==> config.mk <==
export PLATFORM = asap7
export DESIGN_NAME = kmap_out_event_filter
export DESIGN_NICKNAME = d
export VERILOG_FILES = /design/src/rtl/kmap_out_event_filter.sv
export SDC_FILE = /design/constraint.sdc
export NUM_CORES = 1
export LEC_CHECK = 0
export BUFFER_PORTS_ARGS = -buffer_cell BUFx2_ASAP7_75t_R
export CORE_MARGIN = 2
export CORE_UTILIZATION = 60
export CORNER = TC
export CTS_CLUSTER_SIZE = 28
export DETAILED_ROUTE_END_ITERATION = 10
export PLACE_DENSITY = 0.87
export SYNTH_ARGS = -nofsm -noshare
export SYNTH_HDL_FRONTEND = slang
export SYNTH_SLANG_ARGS = --single-unit
==> constraint.sdc <==
# times in ps, capacitances in fF
create_clock -name clk -period 620 [get_ports clk]
set_input_delay 62 -clock clk [delete_from_list [all_inputs] [get_ports clk]]
set_output_delay 62 -clock clk [all_outputs]
set_load 0.5 [all_outputs]
==> src/rtl/kmap_out_event_filter.sv <==
// Debounce, event counting and valid/ready event reporting for the OR-stage
// K-map output. The raw input is synchronised before any qualification.
module kmap_out_event_filter #(
   parameter int STABLE_CYCLES = 4,
   parameter int CNT_W         = 8
) (
   input  logic             clk,
   input  logic             aresetn,
   input  logic             in,
   output logic             filt_out,
   output logic             evt_valid,
   input  logic             evt_ready,
   output logic [CNT_W-1:0] evt_count,
   output logic             evt_overflow,
   output logic [CNT_W-1:0] total_count
);

   localparam int QW = (STABLE_CYCLES > 1) ? $clog2(STABLE_CYCLES) : 1;
   localparam logic [QW-1:0] QMAX = QW'(STABLE_CYCLES - 1);

   typedef enum logic [1:0] {LOW, RISE_Q, HIGH, FALL_Q} qual_t;

   logic             s1;
   logic             in_s;
   qual_t            state;
   logic [QW-1:0]    qcnt;
   logic             qual_done;
   logic             rise;
   logic             xfer;
   logic [CNT_W-1:0] total_next;

   always_ff @(posedge clk or negedge aresetn) begin
      if (!aresetn) begin
         s1   <= 1'b0;
         in_s <= 1'b0;
      end else begin
         s1   <= in;
         in_s <= s1;
      end
   end

   // qcnt is zero in LOW/HIGH, so qual_done there only holds when STABLE_CYCLES is 1
   always_comb begin
      qual_done  = (qcnt == QMAX);
      rise       = in_s && ((state == LOW) || (state == RISE_Q)) && qual_done;
      xfer       = evt_valid && evt_ready;
      total_next = (total_count == {CNT_W{1'b1}}) ? total_count : total_count + CNT_W'(1);
   end

   always_ff @(posedge clk or negedge aresetn) begin
      if (!aresetn) begin
         state    <= LOW;
         qcnt     <= '0;
         filt_out <= 1'b0;
      end else begin
         case (state)
            LOW: begin
               if (in_s) begin
                  if (qual_done) begin
                     state    <= HIGH;
                     filt_out <= 1'b1;
                  end else begin
                     state <= RISE_Q;
                     qcnt  <= qcnt + QW'(1);
                  end
               end
            end
            RISE_Q: begin
               if (!in_s) begin
                  state <= LOW;
                  qcnt  <= '0;
               end else if (qual_done) begin
                  state    <= HIGH;
                  filt_out <= 1'b1;
                  qcnt     <= '0;
               end else begin
                  qcnt <= qcnt + QW'(1);
               end
            end
            HIGH: begin
               if (!in_s) begin
                  if (qual_done) begin
                     state    <= LOW;
                     filt_out <= 1'b0;
                  end else begin
                     state <= FALL_Q;
                     qcnt  <= qcnt + QW'(1);
                  end
               end
            end
            FALL_Q: begin
               if (in_s) begin
                  state <= HIGH;
                  qcnt  <= '0;
               end else if (qual_done) begin
                  state    <= LOW;
                  filt_out <= 1'b0;
                  qcnt     <= '0;
               end else begin
                  qcnt <= qcnt + QW'(1);
               end
            end
            default: begin
               state    <= LOW;
               qcnt     <= '0;
               filt_out <= 1'b0;
            end
         endcase
      end
   end

   // A stalled report keeps its count; a new event arriving then is counted but lost
   always_ff @(posedge clk or negedge aresetn) begin
      if (!aresetn) begin
         evt_valid    <= 1'b0;
         evt_count    <= '0;
         evt_overflow <= 1'b0;
         total_count  <= '0;
      end else begin
         if (rise) begin
            total_count <= total_next;
            if (!evt_valid || evt_ready) begin
               evt_count <= total_next;
               evt_valid <= 1'b1;
            end else begin
               evt_overflow <= 1'b1;
            end
         end else if (xfer) begin
            evt_valid <= 1'b0;
         end
      end
   end

endmodule

==> results of run 1 <==
-- routing by layer --
metal / wire length (um) / vias up / track usage
M2: 109 / 651 / 0.0904
M5: 8 / 2 / 0.0139
M1: - / 445 / -
M4: 37 / 12 / 0.0219
M3: 145 / 71 / 0.0834
M6: 0 / 0 / 0
M7: 0 / - / 0
-- kinds of logic after synthesis --
family | count (synthesis) | share of synthesized area
AO/OA/AOI/OAI | 29 | 0.183
AND/OR/NAND/NOR | 28 | 0.150
buffers and inverters | 27 | 0.0757
flip-flops | 25 | 0.535
XOR/XNOR | 6 | 0.0543
other | 1 | 0.00247
-- registers in the layout, summed over array words and instances (netlist names) --
| signal | cells |
|---|---|
| evt_overflow | 1 |
| qcnt | 2 |
| state | 2 |
| total_count | 8 |
| evt_count | 8 |
| s1 | 1 |
| filt_out | 1 |
| in_s | 1 |
| evt_valid | 1 |
-- metrics by stage --
stage                     std cells  total power, uW  setup WS, ps
after floorplan                 140              125           344
after global placement          197              141           338
after detailed placement        197              144           331
after CTS                       201              163           328
after global routing            201              168           319
final                           201              162           327
-- worst max path at each step --
stage,start,end,slack (ps),cells past startpoint
floorplan,total_count[0],evt_count[0],344,5
global placement,total_count[0],evt_count[1],338,4
detailed placement,total_count[0],evt_count[1],331,4
CTS,total_count[0],evt_count[1],328,4
global route,total_count[0],evt_count[0],319,4
finish,total_count[0],evt_count[1],327,4
-- layout make-up --
cell class              count  area, um2
flip-flops and latches     25       9.48
multi-input cells          63       6.87
fillers                   139       5.93
repair buffers             22       1.60
well taps                  38       1.11
tie cells                  25       1.09
inverters                  24       1.05
clock buffers               4      0.292
-- power by group --
group / switching (uW) / internal [uW] / total, uW
Sequential: 16.2 / 62.7 / 78.9
Combinational: 26.9 / 35.4 / 62.4
Clock: 13.7 / 6.60 / 20.3
Total: 56.8 / 105 / 162
-- cell usage in the layout, fill, tap and decap left out, types with 2 or more instances in the layout --
| cell | synthesis | routed |
|---|---|---|
| XNOR2x2 | 5 | 5 |
| OR4x1 | 4 | 4 |
| AOI22x1 | 5 | 5 |
| OA21x2 | 9 | 9 |
| TIEHIx1 | 1 | 25 |
| NAND2x1 | 6 | 6 |
| AO21x1 | 6 | 6 |
| AOI21x1 | 2 | 2 |
| OR2x2 | 3 | 3 |
| BUFx2 | 2 | 26 |
| AND3x1 | 5 | 5 |
| OR3x1 | 3 | 3 |
| NOR2x1 | 3 | 3 |
| OAI21x1 | 5 | 5 |
| DFFASRHQNx1 | 25 | 25 |
| INVx1 | 24 | 24 |
-- synthesized netlist by cell type --
cell type	number
BUFx6f	1
AND3x1	5
AOI22x1	5
DFFASRHQNx1	25
OA211x2	1
BUFx2	2
AND4x1	1
OA21x2	9
INVx1	24
OR2x2	3
NAND2x2	1
NOR2x1	3
TIEHIx1	1
AND2x4	1
XOR2x2	1
AO21x1	6
XNOR2x2	5
AO22x1	1
OR4x1	4
OR5x1	1
OAI21x1	5
AOI21x1	2
NAND2x1	6
OR3x1	3
==> results.yml, run 1 <==
clock_tree:
  clock_path_buffers: 2
  h-tree-depth: 1
  cts_setup_buffers: 0
  path_clk_slew_ps: 39
  post_cts_resized: 0
  holdBufCountCts: 0
  root_buffer: "BUFx2"
  cts_tree: "done"
  clock-sinks: 25
  clk_latency_ps: 50
  cts_buffers: 3
floorplan:
  fp.dieH_um: 9.44
  fp.dieArea_um2: 89.0
  pin_count: 23
  core.rowCount: 19
  initial_core_util: 0.646
  die_w_um: 9.44
  core_area_um2: 27.4
setup_path:
  rr_worst_depth: 4
  slowest_delay_ps: 91
  crit_slowest_cell: "DFFASRHQNx1"
  end_kind: "flip-flop"
  path_delay_family: "simple AND/OR/NAND/NOR gates"
  critPathBufInv: 0
  r2r-start: "total_count[0]"
  r2r-end: "evt_count[1]"
  critPathLaunchType: "flip-flop"
  timing.critical_path.cells: "OR4x1 > OR5x1 > AND2x4 > AOI22x1"
  path_class: "reg -> reg"
  crit_required_ps: 655
  cp.arrival_ps: 328
  r2r_slack_ps: 327
  path_max_fanout: 8
min_path:
  hold_class: "in -> reg"
  min_path_cells: 1
  hp-start: "in"
  hold_end: "s1"
finish:
  layout.nets: 168
  postLayoutCellArea_um2: 21.5
  fin_util: 0.784
  antenna_cells: 0
  drive_gt1_frac: 0.288
  syn2layout_area_growth_pct: 21.2
logic_synthesis:
  yosys-top-cells-area: "DFFASRHQNx1, INVx1, OA21x2"
  synthCells: 116
  ys_types: 24
  synth_largest_type_area_fraction: 0.535
  yosysSeqAreaShare: 0.535
  ys_ff_latch: 25
  yosys.area.top_type: "DFFASRHQNx1"
  synth_area_um2: 17.7
  post_synth.cell_area_avg_um2: 0.153
  yosys_warnings: 1
global_route:
  grt_pass1_vias: 1079
  grtUsageTotal: 0.0429
  grt_overflow: 0
  grt_max_degree: 26
  grt_pass1_wl_um: 495
power:
  leakagePower_uw: 0.0142
  cellPowerDensity_nw_per_um2: 7520
  ir_drop_v: 0.00387
sta:
  finalCriticalPeriod_ps: 293
  tightest_slew_ps: 109
  tns_ps: 0
  final_hold_viol_count: 0
  setup_viol: 0
  rsz0062_at_grt: "false"
  finalCritPeriodShare: 0.473
  holdWs_ps: 4.68
  finalClockSkew_ps: 4.09
  fmax_mhz: 3410
  timing.slew.headroom: 0.658
  drv_slew: 0
detailed_routing:
  wl_per_cell_um: 1.50
  drt_wl_total_um: 301
  drt-pass1-iter-count: 2
  avgViaCountPerCell: 5.88
  vias: 1181
  dr.first_iter.drc_count: 80
  ant_nets: 0
  drc: 0
placement:
  dpl_cell_area_um2: 21.2
  gp_congestion: 0.519
  dp_hpwl_um: 242
  port_buffers: 22
outcome:
  status: "finished clean"
run:
  drv_cap: 0
(Power assumes the default switching activity.)
==> inputs of run 2 (changes only) <==
--- a/config.mk
+++ b/config.mk
@@ -7,11 +7,11 @@
 export LEC_CHECK = 0
 export BUFFER_PORTS_ARGS = -buffer_cell BUFx2_ASAP7_75t_R
 export CORE_MARGIN = 2
-export CORE_UTILIZATION = 60
+export CORE_UTILIZATION = 50
 export CORNER = TC
 export CTS_CLUSTER_SIZE = 28
 export DETAILED_ROUTE_END_ITERATION = 10
-export PLACE_DENSITY = 0.87
+export PLACE_DENSITY = 0.78
 export SYNTH_ARGS = -nofsm -noshare
 export SYNTH_HDL_FRONTEND = slang
 export SYNTH_SLANG_ARGS = --single-unit
==> constraint.sdc (replaced) <==
# times in ps, capacitances in fF
create_clock -name clk -period 250 [get_ports clk]
set_input_delay 25 -clock clk [delete_from_list [all_inputs] [get_ports clk]]
set_output_delay 25 -clock clk [all_outputs]
set_load 0.5 [all_outputs]
==> results.yml, run 2 (same netlist as run 1, synthesis figures left out) <==
outcome:
  status: "finished clean"
floorplan:
  initial_core_util: 0.531
  die_w_um: 9.95
  core_area_um2: 33.4
  fp.dieArea_um2: 99.1
  core.rowCount: 21
  pin_count: 23
  fp.dieH_um: 9.95
placement:
  dp_slack_ps: 6.95
  port_buffers: 22
  dpl_cell_area_um2: 22.4
  gp_congestion: 0.486
  post-place-cells: 213
  dp_hpwl_um: 262
clock_tree:
  clk_latency_ps: 52
  clock_path_buffers: 2
  root_buffer: "BUFx2"
  h-tree-depth: 1
  cts_buffers: 3
  clock-sinks: 25
  path_clk_slew_ps: 45
  cts_tree: "done"
finish:
  antenna_cells: 0
  drive_gt1_frac: 0.365
  final_common_cell: "BUFx2"
  fin_cells: 223
  layout.nets: 186
  syn2layout_area_growth_pct: 30.7
  postLayoutCellArea_um2: 23.2
  top_regs: "evt_count: 8 flops, total_count: 8 flops"
  most-common-layout-cells: "BUFx2, DFFASRHQNx1, TIEHIx1"
detailed_routing:
  drt-pass1-iter-count: 4
  ant_nets: 0
  drc: 0
  drt_wl_total_um: 314
  dr.first_iter.drc_count: 28
  avgViaCountPerCell: 5.52
  wl_per_cell_um: 1.41
  vias: 1230
sta:
  tightest_slew_ps: 106
  setup_viol: 0
  finalClockSkew_ps: 5.56
  timing.slew.headroom: 0.669
  final_hold_viol_count: 0
  drv_slew: 0
  finalCritPeriodShare: 0.976
  fmax_mhz: 4100
  finalCriticalPeriod_ps: 244
  rsz0062_at_grt: "false"
  fin_ws_ps: 6.11
global_route:
  top_usage_layer: "M3"
  use_m3: 0.0856
  grt_pass1_wl_um: 530
  grt_max_degree: 26
  grtUsagem4: 0.0205
  grtUsageTotal: 0.0411
  grt_pass1_vias: 1170
  grt_overflow: 0
  use_m2: 0.0795
setup_path:
  rr_worst_depth: 4
  critPathLaunchType: "flip-flop"
  end_kind: "flip-flop"
  crit_required_ps: 283
  cp.arrival_ps: 277
  path_class: "reg -> reg"
  path_max_fanout: 5
power:
  ir_drop_v: 0.0120
  leakagePower_uw: 0.0168
  cellPowerDensity_nw_per_um2: 18300
run:
  drv_cap: 0
min_path:
  hold_class: "in -> async"
## run 2: path summary, 6_finish.rpt
path                                        to  slack, ps            from
worst max-delay path              evt_count[4]          6  total_count[1]
worst min-delay path                 evt_valid         11         aresetn
worst max register to register    evt_count[4]          6  total_count[1]
worst min register to register            in_s         45              s1
max in group asynchronous       total_count[2]        209         aresetn
min in group clk                     evt_valid         13       evt_ready
## run 2: critical path, stage by stage, from the launching register on
cell and delay (ps):
DFFASRHQNx1 71, OR4x1 50, OR5x1 57, AND2x4 32
AOI22x1 15
## run 2: cell type report
class / instances / area [um2]
clock buffer: 3 / 0.219
clock inverter: 1 / 0.0875
fill: 197 / 10.2
inverter: 24 / 1.05
multi-input combinational: 63 / 6.93
sequential: 25 / 9.48
tap: 42 / 1.22
tie: 25 / 1.09
timing repair buffer: 40 / 3.09
## run 2: through the flow
step,TNS [ps],utilization,hold slack [ps],power (uW)
floorplan,-165,-,3.84,309
global placement,0,0.670,30.6,371
detailed placement,0,0.670,30.7,375
CTS,0,0.692,11.3,426
global route,0,0.694,10.0,442
finish,0,0.694,11.0,423
## run 2: power breakdown
part	internal, uW	switching, uW
Clock	14.5	37.5
Combinational	104	84.6
Sequential	155	27.0
## run 2: timing repair
item / in CTS / in global routing
resized for setup: 0 / 1
hold endpoints to repair: 28 / 0
setup endpoints to repair: 0 / 6
setup buffers: 0 / 0
hold buffers: 6 / 0
## run 2: routing by layer
metal	part of all wire	routed length [um]
M2	0.37	117
M3	0.51	160
M4	0.083	26
M5	0.029	9
M6	0	0
M7	0	0
==> inputs of run 3 (changes only) <==
--- a/config.mk
+++ b/config.mk
@@ -11,7 +11,7 @@
 export CORNER = TC
 export CTS_CLUSTER_SIZE = 28
 export DETAILED_ROUTE_END_ITERATION = 10
-export PLACE_DENSITY = 0.78
+export PLACE_DENSITY_LB_ADDON = 0.3
 export SYNTH_ARGS = -nofsm -noshare
 export SYNTH_HDL_FRONTEND = slang
 export SYNTH_SLANG_ARGS = --single-unit
==> results.yml, run 3 (same netlist as run 1, synthesis figures left out) <==
finish:
  syn2layout_area_growth_pct: 30.8
  drive_gt1_frac: 0.359
  antenna_cells: 0
  layout.nets: 186
  most-common-layout-cells: "BUFx2, DFFASRHQNx1, TIEHIx1"
  multi_input_area_um2: 6.87
  top_regs: "evt_count: 8 flops, total_count: 8 flops"
  num-fill-cells: 185
  final_common_cell: "BUFx2"
  fin_cells: 223
  regArea_um2: 9.48
detailed_routing:
  vias: 1210
  drt-pass1-iter-count: 3
  drt_wl_total_um: 313
  wl_per_cell_um: 1.40
  dr.first_iter.drc_count: 21
  avgViaCountPerCell: 5.43
  drc: 0
  ant_nets: 0
clock_tree:
  clock-sinks: 25
  path_clk_slew_ps: 40
  h-tree-depth: 1
  clk_latency_ps: 50
  cts_tree: "done"
  root_buffer: "BUFx2"
  clock_path_buffers: 2
  cts_buffers: 3
  cts_setup_buffers: 0
  post_cts_resized: 0
global_route:
  grt_pass1_wl_um: 527
  grt_overflow: 0
  grt_max_degree: 18
  grt_pass1_vias: 1134
  grtUsageTotal: 0.0406
setup_path:
  r2r-end: "total_count[4]"
  timing.critical_path.cells: "OR4x1 > OR5x1 > NAND2x2 > OA21x2"
  r2r-start: "total_count[2]"
  end_kind: "flip-flop"
  r2r_slack_ps: -4
  crit_slowest_cell: "DFFASRHQNx1"
  critPathLaunchType: "flip-flop"
  crit_required_ps: 286
  path_class: "reg -> reg"
  cp.arrival_ps: 290
  rr_worst_depth: 4
  path_max_fanout: 6
  path_delay_family: "simple AND/OR/NAND/NOR gates"
  slowest_delay_ps: 71
  critPathBufInv: 0
placement:
  gp_congestion: 0.529
  dp_hpwl_um: 250
  post-place-cells: 211
  port_buffers: 22
  dp_slack_ps: 2.90
floorplan:
  die_w_um: 9.95
  fp.dieH_um: 9.95
  fp.dieArea_um2: 99.1
  core.rowCount: 21
  initial_core_util: 0.531
  core_area_um2: 33.4
  pin_count: 23
power:
  finalPower_uw: 431
  p_int_uw: 286
  swShare: 0.336
  cellPowerDensity_nw_per_um2: 18600
  leakagePower_uw: 0.0167
  combPwrFrac: 0.425
  ir_drop_v: 0.00985
  pwr-share-clk: 0.148
  seq_power_share: 0.427
  netSwitchingPower_uw: 145
sta:
  timing.slew.headroom: 0.676
  tns_ps: -20.8
  finalCriticalPeriod_ps: 254
  setup_viol: 9
  finalClockSkew_ps: 5.69
  fmax_mhz: 3940
  fin_ws_ps: -4.05
  tightest_slew_ps: 104
  final_hold_viol_count: 0
  rsz0062_at_grt: "true"
  drv_slew: 0
  finalCritPeriodShare: 1.02
outcome:
  violations: "setup timing"
  status: "finished with violations"
run:
  drv_cap: 0
min_path:
  hold_class: "in -> async"
## run 3: changes by cell type in the layout (fill, tap and decap cells not counted)
cell,delta
BUFx10,+1
BUFx2,+2
BUFx3,-2
INVx4,-1
NAND2x1,+1
NAND2x2,-1
## run 3: worst register-to-register path: stages, from the launching register on
cell	delay, ps
DFFASRHQNx1	71
OR4x1	57
OR5x1	61
NAND2x2	27
OA21x2	26
## run 3: stage by stage
step                instance area, um2   util  hold WS [ps]
floorplan                         18.8      -          3.84
global placement                  22.2  0.665          30.6
detailed placement                22.2  0.665          30.7
CTS                               23.2  0.695          11.7
global route                      23.2  0.695          10.3
finish                            23.2  0.695          11.8
## run 3: final cells by class
class | instances | area share
flip-flops and latches | 25 | 0.409
multi-input cells | 63 | 0.296
repair buffers | 40 | 0.132
well taps | 42 | 0.0528
tie cells | 25 | 0.0471
inverters | 24 | 0.0453
clock buffers | 4 | 0.0182
## run 3: timing repair
action	in CTS	in global routing
pin swaps	0	2
hold endpoints to repair	28	0
setup endpoints to repair	1	11
hold buffers	8	0
cloned	0	0
## run 3: routing by layer
metal | track usage | part of all wire | routed length (um) | up-vias
M3 | 0.0825 | 0.51 | 160 | 64
M7 | 0 | 0 | 0 | -
M1 | - | - | - | 481
M6 | 0 | 0 | 0 | 0
M4 | 0.0197 | 0.11 | 33 | 14
M2 | 0.0842 | 0.36 | 113 | 651
M5 | 0.0108 | 0.019 | 6 | 0
## run 3: how the worst max path moves through the flow
stage,slack [ps],startpoint,to,cells after the start
6_report,-4,total_count[2],total_count[4],4
3_5_place_dp,3,total_count[3],evt_count[1],4
3_3_place_gp,8,total_count[3],evt_count[3],4
2_1_floorplan,-16,total_count[0],evt_count[0],5
4_1_cts,-0.9,total_count[3],total_count[4],4
5_1_grt,-7,total_count[3],total_count[2],4
## run 3: power by group through the flow
| stage | registers, uW | clock network [uW] | logic [uW] |
|---|---|---|---|
| 2_1_floorplan | 194 | 0 | 115 |
| 3_3_place_gp | 187 | 0 | 179 |
| 3_5_place_dp | 188 | 0 | 183 |
| 4_1_cts | 184 | 64.9 | 186 |
| 5_1_grt | 187 | 68.5 | 194 |
| 6_report | 184 | 63.9 | 183 |
